===== config.mk =====
export PLATFORM = ihp-sg13g2
export DESIGN_NAME = countdown_timer_core_flat
export DESIGN_NICKNAME = d
export VERILOG_FILES = /design/src/rtl/countdown_timer_core_pkg.sv /design/src/rtl/countdown_timer_core_if.sv /design/src/rtl/countdown_timer_core_ms_tick_gen.sv /design/src/rtl/countdown_timer_core.sv /design/src/flat_wrapper.sv
export SDC_FILE = /design/constraint.sdc
export NUM_CORES = 1
export LEC_CHECK = 0
export BUFFER_PORTS_ARGS = -buffer_cell sg13g2_buf_2
export CORE_MARGIN = 18
export CORE_UTILIZATION = 65
export CTS_BUF_LIST = sg13g2_buf_2 sg13g2_buf_4 sg13g2_buf_8
export DETAILED_ROUTE_END_ITERATION = 7
export GPL_TIMING_DRIVEN = 0
export PLACE_DENSITY = 0.9
export SETUP_SLACK_MARGIN = 0.4
export SLEW_MARGIN = 10
export SYNTH_ARGS = -nofsm -noshare
export SYNTH_HDL_FRONTEND = slang
export SYNTH_HIERARCHICAL = 1
export SYNTH_SLANG_ARGS = --single-unit

===== constraint.sdc =====
create_clock -name i_clk -period 6 [get_ports i_clk]
set_input_delay 0.6 -clock i_clk [delete_from_list [all_inputs] [get_ports i_clk]]
set_output_delay 0.6 -clock i_clk [all_outputs]
set_load 0.01 [all_outputs]

===== src/rtl/countdown_timer_core_pkg.sv =====
// Shared constants and helpers for the countdown timer.
// Contents: FSM state codes, field codes, counter widths and limits,
//           field-value and field-select step helpers.
package countdown_timer_core_pkg;

   localparam int unsigned STATE_W = 3;
   localparam int unsigned FIELD_W = 2;
   localparam int unsigned MS_W    = 10;
   localparam int unsigned SEC_W   = 6;
   localparam int unsigned MIN_W   = 6;

   // FSM state encoding (visible on o_state)
   localparam logic [STATE_W-1:0] ST_INIT   = 3'd0;
   localparam logic [STATE_W-1:0] ST_FINISH = 3'd1;
   localparam logic [STATE_W-1:0] ST_PAUSE  = 3'd2;
   localparam logic [STATE_W-1:0] ST_RUN    = 3'd3;
   localparam logic [STATE_W-1:0] ST_SET    = 3'd4;

   // Field under edit in SET
   localparam logic [FIELD_W-1:0] FLD_SEC = 2'd0;
   localparam logic [FIELD_W-1:0] FLD_MIN = 2'd1;
   localparam logic [FIELD_W-1:0] FLD_HR  = 2'd2;

   localparam logic [MS_W-1:0]  MS_MAX  = 10'd999;
   localparam logic [SEC_W-1:0] SEC_MAX = 6'd59;
   localparam logic [MIN_W-1:0] MIN_MAX = 6'd59;

   // Wrapping +/-1 on a 6-bit sec/min field
   function automatic logic [5:0] wrap_step6(input logic [5:0] v,
                                             input logic [5:0] max_v,
                                             input logic       up);
      logic [5:0] r;
      if (up) r = (v >= max_v) ? 6'd0 : v + 6'd1;
      else    r = (v == 6'd0) ? max_v : v - 6'd1;
      return r;
   endfunction

   // Field rotation: right = sec->min->hr->sec, left = reverse
   function automatic logic [FIELD_W-1:0] field_step(input logic [FIELD_W-1:0] f,
                                                     input logic               right);
      logic [FIELD_W-1:0] r;
      case (f)
         FLD_SEC: r = right ? FLD_MIN : FLD_HR;
         FLD_MIN: r = right ? FLD_HR  : FLD_SEC;
         FLD_HR:  r = right ? FLD_SEC : FLD_MIN;
         default: r = FLD_SEC;
      endcase
      return r;
   endfunction

endpackage


===== src/rtl/countdown_timer_core_if.sv =====
// Button/display bundle between the debouncers, the timer core and the display mux.
// i_set/i_up/i_down/i_left/i_right : 1-cycle button pulses into the core
// o_ms/o_sec/o_min/o_hr             : remaining time
// o_state/o_field                   : FSM state code, field under edit
// o_done/o_alarm                    : expiry pulse, alarm level
// slave modport = timer core, master modport = button/display side.
interface countdown_timer_core_if #(
   parameter int unsigned HR_W = 5
);
   import countdown_timer_core_pkg::*;

   logic               i_set;
   logic               i_up;
   logic               i_down;
   logic               i_left;
   logic               i_right;
   logic [MS_W-1:0]    o_ms;
   logic [SEC_W-1:0]   o_sec;
   logic [MIN_W-1:0]   o_min;
   logic [HR_W-1:0]    o_hr;
   logic [STATE_W-1:0] o_state;
   logic [FIELD_W-1:0] o_field;
   logic               o_done;
   logic               o_alarm;

   modport master (
      output i_set, i_up, i_down, i_left, i_right,
      input  o_ms, o_sec, o_min, o_hr, o_state, o_field, o_done, o_alarm
   );

   modport slave (
      input  i_set, i_up, i_down, i_left, i_right,
      output o_ms, o_sec, o_min, o_hr, o_state, o_field, o_done, o_alarm
   );

endinterface


===== src/rtl/countdown_timer_core_ms_tick_gen.sv =====
// ms_tick_gen: millisecond prescaler.
// Counts 0..CLK_PER_MS-1 while i_en, holds otherwise, i_clr forces 0.
// o_tick is high during the enabled terminal-count cycle.
// Ports: i_clk, i_rstn (async active-low), i_en, i_clr, o_tick.
module ms_tick_gen #(
   parameter int unsigned CLK_PER_MS = 1000
) (
   input  logic i_clk,
   input  logic i_rstn,
   input  logic i_en,
   input  logic i_clr,
   output logic o_tick
);

   localparam int unsigned CNT_W = (CLK_PER_MS > 1) ? $clog2(CLK_PER_MS) : 1;
   localparam logic [CNT_W-1:0] CNT_LAST = CNT_W'(CLK_PER_MS - 1);

   logic [CNT_W-1:0] cnt_q, cnt_d;

   // Next count
   always_comb begin
      cnt_d = cnt_q;
      if (i_clr) begin
         cnt_d = '0;
      end else if (i_en) begin
         cnt_d = (cnt_q == CNT_LAST) ? '0 : cnt_q + CNT_W'(1);
      end
   end

   always_ff @(posedge i_clk or negedge i_rstn) begin
      if (!i_rstn) cnt_q <= '0;
      else         cnt_q <= cnt_d;
   end

   // Terminal-count strobe
   assign o_tick = i_en && (cnt_q == CNT_LAST);

endmodule


===== src/rtl/countdown_timer_core.sv =====
// countdown_timer_core: countdown timer with ms/sec/min/hr counters, preset,
// ms prescaler and control FSM (INIT, SET, PAUSE, RUN, FINISH).
// Ports: i_clk, i_rstn (async active-low), bus (countdown_timer_core_if.slave):
//   buttons in, remaining time / state / field / done / alarm out.
// Build option: TIMER_AUTORELOAD_EN -- on expiry reload the preset and keep
//   running instead of stopping in FINISH; o_alarm stays 0.
module countdown_timer_core
   import countdown_timer_core_pkg::*;
#(
   parameter int unsigned CLK_PER_MS = 1000,
   parameter int unsigned HR_W       = 5,
   parameter int unsigned HR_MAX     = 23
) (
   input  logic                   i_clk,
   input  logic                   i_rstn,
   countdown_timer_core_if.slave  bus
);

   localparam logic [HR_W-1:0] HR_MAX_V = HR_W'(HR_MAX);

   logic [STATE_W-1:0] state_q, state_d;
   logic [FIELD_W-1:0] field_q, field_d;
   logic [MS_W-1:0]    ms_q, ms_d;
   logic [SEC_W-1:0]   sec_q, sec_d;
   logic [MIN_W-1:0]   min_q, min_d;
   logic [HR_W-1:0]    hr_q, hr_d;
   logic [SEC_W-1:0]   pre_sec_q, pre_sec_d;
   logic [MIN_W-1:0]   pre_min_q, pre_min_d;
   logic [HR_W-1:0]    pre_hr_q, pre_hr_d;
   logic               done_q, done_d;
   logic               alarm_q, alarm_d;

   logic               tick;
   logic               rlud;
   logic               time_nz;
   logic               last_ms;
   logic               presc_en;
   logic               presc_clr;
   logic [MS_W-1:0]    ms_dec;
   logic [SEC_W-1:0]   sec_dec;
   logic [MIN_W-1:0]   min_dec;
   logic [HR_W-1:0]    hr_dec;

   assign rlud     = bus.i_up | bus.i_down | bus.i_left | bus.i_right;
   assign time_nz  = (hr_q != '0) || (min_q != '0) || (sec_q != '0);
   assign last_ms  = !time_nz && (ms_q == MS_W'(1));
   assign presc_en = (state_q == ST_RUN);
   // i_set from any state other than SET always lands in SET
   assign presc_clr = bus.i_set && (state_q != ST_SET);

   ms_tick_gen #(
      .CLK_PER_MS (CLK_PER_MS)
   ) u_tick (
      .i_clk  (i_clk),
      .i_rstn (i_rstn),
      .i_en   (presc_en),
      .i_clr  (presc_clr),
      .o_tick (tick)
   );

   // One-ms decrement with borrow chain ms->sec->min->hr
   always_comb begin
      ms_dec  = ms_q - MS_W'(1);
      sec_dec = sec_q;
      min_dec = min_q;
      hr_dec  = hr_q;
      if (ms_q == '0) begin
         ms_dec  = MS_MAX;
         sec_dec = sec_q - SEC_W'(1);
         if (sec_q == '0) begin
            sec_dec = SEC_MAX;
            min_dec = min_q - MIN_W'(1);
            if (min_q == '0) begin
               min_dec = MIN_MAX;
               hr_dec  = hr_q - HR_W'(1);
            end
         end
      end
   end

   // Next-state and counter update
   always_comb begin
      state_d   = state_q;
      field_d   = field_q;
      ms_d      = ms_q;
      sec_d     = sec_q;
      min_d     = min_q;
      hr_d      = hr_q;
      pre_sec_d = pre_sec_q;
      pre_min_d = pre_min_q;
      pre_hr_d  = pre_hr_q;
      done_d    = 1'b0;

      case (state_q)
         ST_INIT: begin
            if (bus.i_set) begin
               state_d = ST_SET;
               field_d = FLD_SEC;
               ms_d    = '0;
            end
         end

         ST_SET: begin
            if (bus.i_set) begin
               pre_sec_d = sec_q;
               pre_min_d = min_q;
               pre_hr_d  = hr_q;
               state_d   = time_nz ? ST_PAUSE : ST_INIT;
            end else begin
               // Edit applies to the field selected before any move this cycle
               if (bus.i_up ^ bus.i_down) begin
                  case (field_q)
                     FLD_SEC: sec_d = wrap_step6(sec_q, SEC_MAX, bus.i_up);
                     FLD_MIN: min_d = wrap_step6(min_q, MIN_MAX, bus.i_up);
                     FLD_HR: begin
                        if (bus.i_up) hr_d = (hr_q >= HR_MAX_V) ? '0 : hr_q + HR_W'(1);
                        else          hr_d = (hr_q == '0) ? HR_MAX_V : hr_q - HR_W'(1);
                     end
                     default: ;
                  endcase
               end
               if (bus.i_left ^ bus.i_right) begin
                  field_d = field_step(field_q, bus.i_right);
               end
            end
         end

         ST_PAUSE: begin
            if (bus.i_set) begin
               state_d = ST_SET;
               field_d = FLD_SEC;
               ms_d    = '0;
            end else if (rlud) begin
               state_d = ST_RUN;
            end
         end

         ST_RUN: begin
            if (bus.i_set) begin
               state_d = ST_SET;
               field_d = FLD_SEC;
               ms_d    = '0;
            end else begin
               if (tick) begin
                  if (last_ms) begin
                     done_d = 1'b1;
`ifdef TIMER_AUTORELOAD_EN
                     ms_d  = '0;
                     sec_d = pre_sec_q;
                     min_d = pre_min_q;
                     hr_d  = pre_hr_q;
                     if ((pre_sec_q == '0) && (pre_min_q == '0) && (pre_hr_q == '0)) begin
                        state_d = ST_FINISH;
                     end
`else
                     ms_d    = '0;
                     sec_d   = '0;
                     min_d   = '0;
                     hr_d    = '0;
                     state_d = ST_FINISH;
`endif
                  end else begin
                     ms_d  = ms_dec;
                     sec_d = sec_dec;
                     min_d = min_dec;
                     hr_d  = hr_dec;
                  end
               end
               // Pause wins over staying in RUN, but expiry wins over pause
               if (rlud && (state_d == ST_RUN)) begin
                  state_d = ST_PAUSE;
               end
            end
         end

         ST_FINISH: begin
            if (bus.i_set) begin
               state_d = ST_SET;
               field_d = FLD_SEC;
               ms_d    = '0;
               sec_d   = '0;
               min_d   = '0;
               hr_d    = '0;
            end else if (rlud) begin
               state_d = ST_INIT;
               ms_d    = '0;
               sec_d   = pre_sec_q;
               min_d   = pre_min_q;
               hr_d    = pre_hr_q;
            end
         end

         default: begin
            state_d = ST_INIT;
         end
      endcase
   end

   // Alarm level follows FINISH (never raised in auto-reload builds)
   always_comb begin
      alarm_d = 1'b0;
`ifndef TIMER_AUTORELOAD_EN
      alarm_d = (state_d == ST_FINISH);
`endif
   end

   always_ff @(posedge i_clk or negedge i_rstn) begin
      if (!i_rstn) begin
         state_q   <= ST_INIT;
         field_q   <= FLD_SEC;
         ms_q      <= '0;
         sec_q     <= '0;
         min_q     <= '0;
         hr_q      <= '0;
         pre_sec_q <= '0;
         pre_min_q <= '0;
         pre_hr_q  <= '0;
         done_q    <= 1'b0;
         alarm_q   <= 1'b0;
      end else begin
         state_q   <= state_d;
         field_q   <= field_d;
         ms_q      <= ms_d;
         sec_q     <= sec_d;
         min_q     <= min_d;
         hr_q      <= hr_d;
         pre_sec_q <= pre_sec_d;
         pre_min_q <= pre_min_d;
         pre_hr_q  <= pre_hr_d;
         done_q    <= done_d;
         alarm_q   <= alarm_d;
      end
   end

   assign bus.o_ms    = ms_q;
   assign bus.o_sec   = sec_q;
   assign bus.o_min   = min_q;
   assign bus.o_hr    = hr_q;
   assign bus.o_state = state_q;
   assign bus.o_field = field_q;
   assign bus.o_done  = done_q;
   assign bus.o_alarm = alarm_q;

endmodule


===== src/flat_wrapper.sv =====
// flat-port wrapper written by rule: the top's interface ports become plain ports
module countdown_timer_core_flat import countdown_timer_core_pkg::*;
#(
   parameter int unsigned CLK_PER_MS = 1000,
   parameter int unsigned HR_W       = 5,
   parameter int unsigned HR_MAX     = 23
)
  (i_clk, i_rstn, bus_i_set, bus_i_up, bus_i_down, bus_i_left, bus_i_right, bus_o_ms, bus_o_sec, bus_o_min, bus_o_hr, bus_o_state, bus_o_field, bus_o_done, bus_o_alarm);
  countdown_timer_core_if #(.HR_W(HR_W)) bus_i ();
  input  logic i_clk;
  input  logic i_rstn;
  input wire logic [$bits(bus_i.i_set)-1:0] bus_i_set;
  input wire logic [$bits(bus_i.i_up)-1:0] bus_i_up;
  input wire logic [$bits(bus_i.i_down)-1:0] bus_i_down;
  input wire logic [$bits(bus_i.i_left)-1:0] bus_i_left;
  input wire logic [$bits(bus_i.i_right)-1:0] bus_i_right;
  output wire logic [$bits(bus_i.o_ms)-1:0] bus_o_ms;
  output wire logic [$bits(bus_i.o_sec)-1:0] bus_o_sec;
  output wire logic [$bits(bus_i.o_min)-1:0] bus_o_min;
  output wire logic [$bits(bus_i.o_hr)-1:0] bus_o_hr;
  output wire logic [$bits(bus_i.o_state)-1:0] bus_o_state;
  output wire logic [$bits(bus_i.o_field)-1:0] bus_o_field;
  output wire logic [$bits(bus_i.o_done)-1:0] bus_o_done;
  output wire logic [$bits(bus_i.o_alarm)-1:0] bus_o_alarm;
  assign bus_i.i_set = bus_i_set;
  assign bus_i.i_up = bus_i_up;
  assign bus_i.i_down = bus_i_down;
  assign bus_i.i_left = bus_i_left;
  assign bus_i.i_right = bus_i_right;
  assign bus_o_ms = bus_i.o_ms;
  assign bus_o_sec = bus_i.o_sec;
  assign bus_o_min = bus_i.o_min;
  assign bus_o_hr = bus_i.o_hr;
  assign bus_o_state = bus_i.o_state;
  assign bus_o_field = bus_i.o_field;
  assign bus_o_done = bus_i.o_done;
  assign bus_o_alarm = bus_i.o_alarm;
  countdown_timer_core #(.CLK_PER_MS(CLK_PER_MS), .HR_W(HR_W), .HR_MAX(HR_MAX)) u_core (.i_clk(i_clk), .i_rstn(i_rstn), .bus(bus_i));
endmodule

======== Word-level counts from Yosys, hierarchy flattened ========
Cells that the tools add are included.
word-level totals
  logic and storage cells ................. 161
  output and inout port bits .............. 34
  register bits after elaboration ......... 61
  bits of input ports ..................... 7
operators by class
  equality and inequality tests ........... 26
  reductions and logical operators ........ 28
  bitwise logic cells ..................... 5
  muxes and demuxes ....................... 79
  $add $sub $neg .......................... 8
  $lt $le $gt $ge ......................... 3
operators by type and width
  kind                   count
  $mux 6                 25
  $mux 10                10
  $mux 5                 14
  $mux 3                 12
  $pmux 6 s3             2
  $pmux 10 s3            1
  $ne 2x1->1 const B     8
  $pmux 3 s5             1
  $pmux 5 s3             1
  $add 6x1->6 const B    2
  $ge 6x6->1 const B     2
  $logic_not 6->1        2
  $mux 2                 6
  $reduce_bool 6->1      2
  $sub 6x1->6 const B    2
  $add 10x1->10 const B  1
  $eq 10x1->1 const B    1
  $eq 10x10->1 const B   1
  $logic_not 10->1       1
  $reduce_and 10->1      1
  $sub 10x1->10 const B  1
  $eq 3x2->1 const B     3
  $ne 3x1->1 const B     3
  $reduce_and 9->1       1
  29 further kinds       46

======== Longest topological paths before layout ========
Gate-level depths: netlist (run 1).
  word-level depth ........................ 15
  depth in mapped cells ................... 14
  gate-level depth less buffers ........... 12

======== Modules after synthesis ========
The synthesis (run 1) kept the hierarchy.
modules (own cells, without submodules)
  module                times used  area an instance (um2)  cells an instance  sequential area each (um2)
  countdown_timer_core  1           5636.9                  379                2498.4
  ms_tick_gen           1           907.2                   50                 489.9

======== Least setup slack after synthesis (run 1) ========
Ideal clock, no wire load.
  kind .................................... register to register
  start point ............................. register u_core.state_q[0] (netlist: u_core/bus.o_state[0])
  end point ............................... register u_core.sec_q[1] (netlist: u_core/bus.o_sec[1])
  cell stages (with the launch flop) ...... 15
  arrival time ............................ 2.156 ns
  required time ........................... 5.873 ns
  path buffers ............................ 2
  setup time .............................. 0.127 ns
  path slack .............................. 3.717 ns
  clock period less this slack ............ 2.283 ns
  cells stage by stage .................... dfrbpq_1 -> buf_2 -> nor2b_1 -> nand2_1 -> inv_1 -> nand4_1 -> nor4_2 -> nor2b_1 -> o21ai_1 -> a221oi_1 -> and2_1 -> o21ai_1 -> buf_1 -> o21ai_1 -> a22oi_1
on the way
  cells in the longest elaborated chain, start to end .. 4
  elaborated cells between the ends (all ways) .. 14
  classes of those cells .................. 10 x eq/ne; 1 x mux; 3 x reduce/logical
ends and longest elaborated chain
  what                               line                                    RTL
  start: declaration                 countdown_timer_core.sv:21              logic [STATE_W-1:0] state_q, state_d;
  start signal: assignment           countdown_timer_core.sv:221             state_q <= state_d;
  $eq 3x2->1                         countdown_timer_core.sv:47              assign presc_en = (state_q == ST_RUN);
  via u_core.presc_en                countdown_timer_core.sv:37              logic presc_en;
  $logic_and 1x1->1                  countdown_timer_core_ms_tick_gen.sv:36  assign o_tick = i_en && (cnt_q == CNT_LAST);
  via u_core.tick                    countdown_timer_core.sv:33              logic tick;
  $ne 2x1->1 (no source line)        -
  $reduce_and 8->1 (no source line)  -
  end signal: assignment             countdown_timer_core.sv:212             sec_q <= '0;
  end signal: assignment             countdown_timer_core.sv:224             sec_q <= sec_d;
  end: declaration                   countdown_timer_core.sv:24              logic [SEC_W-1:0] sec_q, sec_d;
The timed path passes the listed nets, and every way through them passes these cells.
A chain may end at the register's enable or synchronous reset.

======== Final worst setup path (run 1) ========
  start point ............................. register u_core.state_q[0] (netlist: u_core/bus.o_state[0])
  end point ............................... register u_core.sec_q[2] (netlist: u_core/bus.o_sec[2])
Same word-level chain as after synthesis.

==> impl_metrics.toml, run 1 <==
[status]
outcome = "finished, violations left"
failed_checks = "max-fanout violations"

[critical_path]
worstSetupPathType = "reg -> reg"
worstPathBufferInverterCount = 5
end_kind = "register"
cp_cell_sequence = "buf_2 -> buf_1 -> nor2b_1 -> nand2_1 -> inv_1 -> nand4_1 -> nor4_2 -> nor2b_1 -> o21ai_1 -> a221oi_1 -> and2_1 -> o21ai_1 -> buf_1 -> buf_1 -> o21ai_1 -> o21ai_1"
max_stage_delay_ns = 0.37
arrival_ns = 3.35
cpMostUsedCell = "o21ai_1"
reg2regPathDepth = 16
r2r-start = "u_core/bus.o_state[0]"
cp_slowest_cell = "nor4_2"
crit_required_ns = 6.20
r2r_end = "u_core/bus.o_sec[2]"
reg2reg_setup_slack_ns = 2.84
start_kind = "register"
cp_max_fo = 8
crit_family = "simple AND/OR/NAND/NOR gates"

[die]
die_width_um = 136
dieHeight_um = 136
num_rows = 26
die_area_sq_um = 18600
start_util_pct = 66.7
io-pin-count = 41
nWellTaps = 0
core_sq_um = 9810

[drt]
dr.first_iter.drc_count = 428
wl_um = 13400
drc = 0
metal4_length_um = 1290
vias = 3624
viasPerCell = 7.02
ant_nets = 0
wl_metal2_um = 6830
wire_per_inst_um = 26.0
wl_metal3_um = 5310
dr.pass1.iters = 5

[placement]
dpl-instance-area_sq_um = 7100
io_buffers = 39
hpwl_um = 10200
gp_congestion = 0.482

[grt]
grt_antenna_before_repair = 0
grt_overflow = 0
grt_pass1_wl_um = 21900
grt_pass1_vias = 3435
grt_usage_pct = 10.6
grt_max_degree = 17

[sta]
setup_viol = 0
worst_slew_pin_slew_ns = 0.387
finalCritPeriodShare_pct = 52.6
setup-tns-final_ns = 0
max_slew_margin_pct = 84.6
rsz0062_at_grt = "no"
drv_fanout = 1
period_minus_slack_ns = 3.16
hold_viol = 0
fmax_mhz = 317
finClkSkew_ns = 0.00595
drv_slew = 0

[pwr]
leakage_nw = 198
p_seq_share_pct = 51.8
clkPwrFrac_pct = 21.3
netSwitchingPower_uw = 409
comb_power_share_pct = 27.0
p_per_area_nw_per_um2 = 197
swShare_pct = 27.6
ir_worst_vdd_mv = 1.66
internal_power_mw = 1.07

[clock_network]
cts_tree = "built"
clk_path_buf_depth = 2
h-tree-depth = 4
insertion_delay_ns = 0.33
cts_setup_buffers = 0
cts_root_buffer = "buf_4"
hold_buffers = 0
clk_pin_slew_ns = 0.03
cts_num_sinks = 61
numCtsBuffers = 17
cts_resized = 0

[yosys]
synth_most_common_cell = "o21ai_1"
synth.avg_cell_area_sq_um = 15.3
netlist.area_leader.share_pct = 45.7
synth.top_cells.by_count = "o21ai_1, dfrbpq_1, nor2_1"
synth_nets = 436
synth_flop_cell = "dfrbpq_1"
synth.yosys.seq_area_share_pct = 45.7
ys_types = 30
ys_seq_elements = 61
synthesis.area_sq_um = 6540
synth_area_leader_cell = "dfrbpq_1"
yosys_warnings = 5
synthCells = 429
synth_area_leaders = "dfrbpq_1, o21ai_1, nor2_1, nand2_1, xnor2_1"

[cells_and_area]
fin_area_sq_um = 7510
nets = 522
drive_gt1_share_pct = 14.0
num_antenna_cells = 0
syn2layout_area_growth_pct = 14.7

[min_path]
hold_class = "reg -> reg"
min_from = "u_core/pre_min_q[0]"
min_path_cells = 2
hold_path_end = "u_core/pre_min_q[0]"

[flow_run]
maxCapViolCount = 0
## power by group through the flow
stage / Sequential, mW / Clock [mW] / Combinational [mW]
global route: 0.777 / 0.337 / 0.438
global placement: 0.773 / 0 / 0.348
finish: 0.766 / 0.315 / 0.399
CTS: 0.765 / 0.318 / 0.394
detailed placement: 0.770 / 0 / 0.388
floorplan: 0.771 / 0 / 0.244
## area by class of cell
type                            instances  area [sq um]
Buffer                                 19           207
Fill cell                             391          2300
Clock buffer                           17           392
Clock inverter                          3          16.3
Inverter                               23           125
Multi-Input combinational cell        326          3220
Timing Repair Buffer                   67           557
Sequential cell                        61          2990
## kinds of logic (layout without fill, tap and decap cells)
logic type | count (synthesis) | count (layout) | share of synthesized area [%]
multiplexers | 10 | 10 | 2.77
flip-flops | 61 | 61 | 45.7
AO/OA/AOI/OAI | 115 | 115 | 17.8
AND/OR/NAND/NOR | 179 | 179 | 23.8
buffers and inverters | 42 | 129 | 5.07
XOR/XNOR | 22 | 22 | 4.88
## sequential cells by signal, summed over array words and instances, names as in the netlist
register,flops
u_core/pre_sec_q,6
u_core/bus.o_hr,5
u_core/bus.o_alarm,1
u_core/pre_min_q,6
u_core/bus.o_state,3
u_core/bus.o_field,2
u_core/u_tick/cnt_q,10
u_core/bus.o_min,6
u_core/pre_hr_q,5
u_core/bus.o_done,1
u_core/bus.o_sec,6
u_core/bus.o_ms,10
## worst max-delay path by stage
stage,from,endpoint,slack (ns),cells past startpoint
floorplan,u_core/bus.o_state[0],u_core/bus.o_sec[1],3.72,14
global placement,u_core/bus.o_state[0],u_core/bus.o_sec[1],3.26,14
detailed placement,u_core/bus.o_state[0],u_core/bus.o_hr[4],2.99,16
CTS,u_core/bus.o_state[0],u_core/bus.o_sec[2],2.95,16
global route,u_core/bus.o_state[0],u_core/bus.o_sec[2],2.64,16
finish,u_core/bus.o_state[0],u_core/bus.o_sec[2],2.84,16
## cell usage in the layout (no fill, tap or decap)
| cell type | count |
|---|---|
| o21ai_1 | 63 |
| dfrbpq_1 | 61 |
| buf_2 | 46 |
| nor2_1 | 46 |
| nand2_1 | 40 |
| buf_1 | 36 |
| inv_1 | 26 |
| nor3_1 | 21 |
| buf_8 | 19 |
| a21oi_1 | 19 |
| xnor2_1 | 17 |
| nand3_1 | 13 |
| a221oi_1 | 12 |
| a22oi_1 | 11 |
| and2_1 | 10 |
| nand2b_1 | 10 |
| a21o_1 | 10 |
| mux2_1 | 10 |
| nor2b_1 | 9 |
| nand4_1 | 8 |
| or2_1 | 7 |
| xor2_1 | 5 |
| nor4_1 | 4 |
| or4_1 | 3 |
| and3_1 | 3 |
| buf_4 | 2 |
| nor4_2 | 2 |
| nor3_2 | 1 |
| and4_2 | 1 |
| or2_2 | 1 |
## worst reg2reg max path: stages, from the launching register on
cell      delay (ns)
dfrbpq_1        0.18
buf_2           0.08
buf_1           0.16
nor2b_1         0.30
nand2_1         0.17
inv_1           0.20
nand4_1         0.27
nor4_2          0.37
nor2b_1         0.18
o21ai_1         0.07
a221oi_1        0.24
and2_1          0.17
o21ai_1         0.11
buf_1           0.13
buf_1           0.16
o21ai_1         0.16
o21ai_1         0.09
## per-layer routing
metal	up-vias	global-route usage (%)	part of all wire [%]
Metal1	1730	-	-
Metal2	1638	28.7	51
Metal3	256	14.4	40
Metal4	0	1.02	9.6
Metal5	-	0	0
## metrics by stage
stage / utilization [%] / hold slack (ns) / cells / power (mW) / worst slack, ns
after floorplan: - / 0.263 / 429 / 1.02 / 3.72
after CTS: 76.5 / 0.290 / 516 / 1.48 / 2.95
after global routing: 76.5 / 0.312 / 516 / 1.55 / 2.64
after detailed placement: 72.4 / 0.277 / 496 / 1.16 / 2.99
final: 76.5 / 0.294 / 516 / 1.48 / 2.84
after global placement: 70.3 / 0.273 / 468 / 1.12 / 3.26
(Power assumes the default switching activity.)
==> inputs of run 2 (changes only) <==
--- a/config.mk
+++ b/config.mk
@@ -7,11 +7,11 @@
 export LEC_CHECK = 0
 export BUFFER_PORTS_ARGS = -buffer_cell sg13g2_buf_2
 export CORE_MARGIN = 18
-export CORE_UTILIZATION = 65
+export CORE_UTILIZATION = 60
 export CTS_BUF_LIST = sg13g2_buf_2 sg13g2_buf_4 sg13g2_buf_8
 export DETAILED_ROUTE_END_ITERATION = 7
 export GPL_TIMING_DRIVEN = 0
-export PLACE_DENSITY = 0.9
+export PLACE_DENSITY = 0.84
 export SETUP_SLACK_MARGIN = 0.4
 export SLEW_MARGIN = 10
 export SYNTH_ARGS = -nofsm -noshare
==> constraint.sdc (replaced) <==
create_clock -name i_clk -period 3.2 [get_ports i_clk]
set_input_delay 0.32 -clock i_clk [delete_from_list [all_inputs] [get_ports i_clk]]
set_output_delay 0.32 -clock i_clk [all_outputs]
set_load 0.01 [all_outputs]
==> impl_metrics.toml, run 2 (synthesis gave the netlist of run 1 again) <==
[flow_run]
maxCapViolCount = 0

[die]
die_width_um = 140
start_util_pct = 61.6
die_area_sq_um = 19700
num_rows = 27
io-pin-count = 41
nWellTaps = 0
dieHeight_um = 140
core_sq_um = 10600

[sta]
setup_viol = 0
max_slew_margin_pct = 82.5
fmax_mhz = 383
rsz0062_at_grt = "no"
period_minus_slack_ns = 2.61
worst_slew_pin_slew_ns = 0.440
drv_fanout = 1
drv_slew = 0
setup_ws_ns = 0.590
holdWs_ns = 0.183
finClkSkew_ns = 0.00651
finalCritPeriodShare_pct = 81.6
setup-tns-final_ns = 0
hold_viol = 0

[status]
failed_checks = "max-fanout violations"
outcome = "finished, violations left"

[critical_path]
cp_max_fo = 8
cp_cell_sequence = "buf_2 -> buf_2 -> nor2b_2 -> nand2_1 -> inv_2 -> nand4_1 -> nor4_2 -> nor2b_1 -> o21ai_1 -> a221oi_1 -> and2_2 -> o21ai_1 -> buf_1 -> buf_1 -> o21ai_1 -> a22oi_1"
arrival_ns = 2.82
start_kind = "register"
end_kind = "register"
worstPathBufferInverterCount = 5
crit_family = "simple AND/OR/NAND/NOR gates"
worstSetupPathType = "reg -> reg"
cp_slowest_cell = "nor4_2"
max_stage_delay_ns = 0.23
crit_required_ns = 3.42
cpMostUsedCell = "o21ai_1"

[pwr]
leakage_nw = 231
p_per_area_nw_per_um2 = 367
ir_worst_vdd_mv = 11.4
finalPower_mw = 2.77

[drt]
wl_um = 13300
vias = 3509
metal4_length_um = 751
drc = 0
wl_metal3_um = 5660
dr.first_iter.drc_count = 424
wl_metal2_um = 6840
viasPerCell = 6.75
wire_per_inst_um = 25.5
ant_nets = 0
dr.pass1.iters = 4
top_layer = "Metal5"

[placement]
hpwl_um = 9850
io_buffers = 39
placedCellCount = 496
gp_congestion = 0.519
dpl-instance-area_sq_um = 7100
pre_cts_ws_ns = 0.122

[cells_and_area]
post-route-util_pct = 71.0
multi_input_area_sq_um = 3230
syn2layout_area_growth_pct = 15.3
fin_area_sq_um = 7550
drive_gt1_share_pct = 14.6
nets = 526
seqCellArea_sq_um = 2990
final_cell_mix = "o21ai_1, dfrbpq_1, buf_2, nor2_1, nand2_1"
layout_commonest_cell = "o21ai_1"
fill_cells = 540
final_cell_count_no_fill = 520
num_antenna_cells = 0

[grt]
grt_overflow = 0
grt_pass1_wl_um = 21500
grt_pass1_vias = 3349
grt_max_degree = 17
grt_antenna_before_repair = 0
grt_usage_pct = 9.63

[min_path]
hold_class = "in -> reg"

[clock_network]
h-tree-depth = 4
cts_root_buffer = "buf_4"
hold_buffers = 0
cts_tree = "built"
clk_pin_slew_ns = 0.03
insertion_delay_ns = 0.34
cts_num_sinks = 61
numCtsBuffers = 17
clk_path_buf_depth = 2
## run 2: cell count changes in the layout (fill, tap and decap cells not counted)
cell,change
buf_1,+3
and2_1,-1
and2_2,+1
buf_2,+1
inv_1,-1
inv_2,+1
nor2b_1,-1
nor2b_2,+1
## run 2: cell type report
cell class                 instances  share of cell area (%)
sequential                        61                    39.6
inverter                          23                    1.68
buffer                            19                    2.74
multi-input combinational        326                    42.8
timing repair buffer              71                    7.79
clock inverter                     3                   0.216
clock buffer                      17                    5.19
## run 2: worst paths after layout
| kind | startpoint | end | slack (ns) | cells past startpoint |
|---|---|---|---|---|
| worst min register to register | u_core/pre_hr_q[1] | u_core/pre_hr_q[1] | 0.29 | 2 |
| worst max register to register | u_core/bus.o_state[0] | u_core/bus.o_sec[1] | 0.59 | 16 |
| max in group asynchronous | i_rstn | u_core/u_tick/cnt_q[5] | 2.27 | 4 |
| worst max-delay path | u_core/bus.o_state[0] | u_core/bus.o_sec[1] | 0.59 | 16 |
| worst min-delay path | bus_i_set | u_core/bus.o_alarm | 0.18 | 2 |
| min in group asynchronous | i_rstn | u_core/u_tick/cnt_q[1] | 0.35 | 2 |
## run 2: repair_timing
| action | 4_1_cts | 5_1_grt |
|---|---|---|
| pin swaps | 1 | 3 |
| cloned | 0 | 0 |
| setup endpoints to repair | 16 | 16 |
| gates resized for setup | 1 | 3 |
| setup buffers | 1 | 3 |
## run 2: report_power, final
part           switching [mW]  internal, mW  total (mW)
Combinational           0.417         0.320       0.737
Sequential              0.126          1.31        1.44
Clock                   0.214         0.379       0.593
Total                   0.757          2.01        2.77
## run 2: per-layer routing
layer	global-route usage (%)	vias to the layer above
Metal1	-	1737
Metal2	25.6	1633
Metal3	14.3	137
Metal4	0	2
Metal5	0	-
==> inputs of run 3 (changes only) <==
==> constraint.sdc (replaced) <==
create_clock -name i_clk -period 2.6 [get_ports i_clk]
set_input_delay 0.26 -clock i_clk [delete_from_list [all_inputs] [get_ports i_clk]]
set_output_delay 0.26 -clock i_clk [all_outputs]
set_load 0.01 [all_outputs]
==> impl_metrics.toml, run 3 (synthesis gave the netlist of run 1 again) <==
[cells_and_area]
fin_area_sq_um = 8020
layout_commonest_cell = "buf_1"
fill_cells = 435
multi_input_area_sq_um = 3260
nets = 569
final_cell_mix = "buf_1, o21ai_1, dfrbpq_1, buf_2, nor2_1"
syn2layout_area_growth_pct = 22.6
seqCellArea_sq_um = 2990
post-route-util_pct = 75.5
drive_gt1_share_pct = 16.9
final_cell_count_no_fill = 563
num_antenna_cells = 0

[drt]
dr.first_iter.drc_count = 371
ant_nets = 0
drc = 0
wire_per_inst_um = 26.8
viasPerCell = 7.04
dr.pass1.iters = 5
wl_um = 15100
vias = 3963

[die]
die_area_sq_um = 19700
start_util_pct = 61.6
io-pin-count = 41
die_width_um = 140
num_rows = 27
core_sq_um = 10600
nWellTaps = 0
dieHeight_um = 140

[grt]
grt_usage_pct = 10.1
grt_antenna_before_repair = 0
grt_max_degree = 17
grt_pass1_wl_um = 22500
grt_pass1_vias = 3545
grt_overflow = 0

[critical_path]
worstSetupPathType = "reg -> reg"
crit_family = "buffers and inverters"
cpMostUsedCell = "buf_1"
start_kind = "register"
arrival_ns = 2.45
cp_max_fo = 8
cp_slowest_cell = "dfrbpq_1"
cp_cell_sequence = "buf_2 -> buf_8 -> nor2b_2 -> nand2_2 -> buf_1 -> buf_1 -> buf_1 -> buf_2 -> buf_1 -> buf_1 -> buf_1 -> buf_1 -> buf_1 -> buf_1 -> buf_1 -> buf_1 -> buf_2 -> a21oi_2 -> nand2_2 -> and2_1 -> buf_2 -> buf_8 -> a21o_1 -> a22oi_1"
worstPathBufferInverterCount = 17
max_stage_delay_ns = 0.18
crit_required_ns = 2.80
end_kind = "register"

[clock_network]
clk_pin_slew_ns = 0.03
insertion_delay_ns = 0.34
numCtsBuffers = 17
h-tree-depth = 4
clk_path_buf_depth = 2
cts_num_sinks = 61
cts_root_buffer = "buf_4"
cts_tree = "built"

[pwr]
p_per_area_nw_per_um2 = 441
ir_worst_vdd_mv = 6.24
leakage_nw = 224

[sta]
finClkSkew_ns = 0.00702
max_slew_margin_pct = 83.1
hold_viol = 0
worst_slew_pin_slew_ns = 0.423
holdWs_ns = 0.134
drv_fanout = 1
finalCritPeriodShare_pct = 86.5
drv_slew = 0
fmax_mhz = 445
period_minus_slack_ns = 2.25
rsz0062_at_grt = "yes"
setup_viol = 0

[status]
failed_checks = "max-fanout violations"
outcome = "finished, violations left"

[placement]
hpwl_um = 10000
placedCellCount = 495
io_buffers = 39
dpl-instance-area_sq_um = 7100
gp_congestion = 0.484

[flow_run]
maxCapViolCount = 0

[min_path]
hold_class = "in -> reg"
run 3: power by group:
part / switching (mW) / internal, mW / total (mW)
Sequential: 0.161 / 1.61 / 1.77
Combinational: 0.569 / 0.455 / 1.02
Clock: 0.268 / 0.467 / 0.735
run 3: final timing paths:
check                                           start                     end  slack, ns  cells past startpoint
worst max-delay path            u_core/bus.o_state[0]      u_core/bus.o_hr[1]       0.35                     24
worst min-delay path                        bus_i_set      u_core/bus.o_alarm       0.13                      2
worst max register to register  u_core/bus.o_state[0]      u_core/bus.o_hr[1]       0.35                     24
worst min register to register    u_core/pre_min_q[2]     u_core/pre_min_q[2]       0.30                      2
max in group asynchronous                      i_rstn  u_core/u_tick/cnt_q[5]       1.66                      4
min in group asynchronous                      i_rstn     u_core/pre_sec_q[5]       0.23                      2
run 3: layout make-up:
type	instances	area share, %
Multi-Input combinational cell	326	40.6
Sequential cell	61	37.3
Timing Repair Buffer	114	12.8
Clock buffer	17	4.89
Buffer	19	2.62
Inverter	23	1.63
Clock inverter	3	0.204
run 3: what timing repair did:
item,CTS,global route
pin swaps,8,16
endpoints found under the setup margin,27,19
resized for setup,16,18
hold buffers,0,0
setup buffers,27,21
run 3: per-layer routing:
layer | GRT usage, % | routed length (um)
Metal5 | 0 | 37
Metal4 | 0.736 | 1850
Metal3 | 14.2 | 6140
Metal2 | 26.9 | 7050
run 3: metrics by stage:
stage               worst slack (ns)  power [mW]  TNS (ns)
global route                   0.228        3.69         0
global placement             0.00312        2.59         0
detailed placement            -0.291        2.67     -3.44
CTS                            0.403        3.44         0
floorplan                      0.437        2.34         0
finish                         0.351        3.53         0
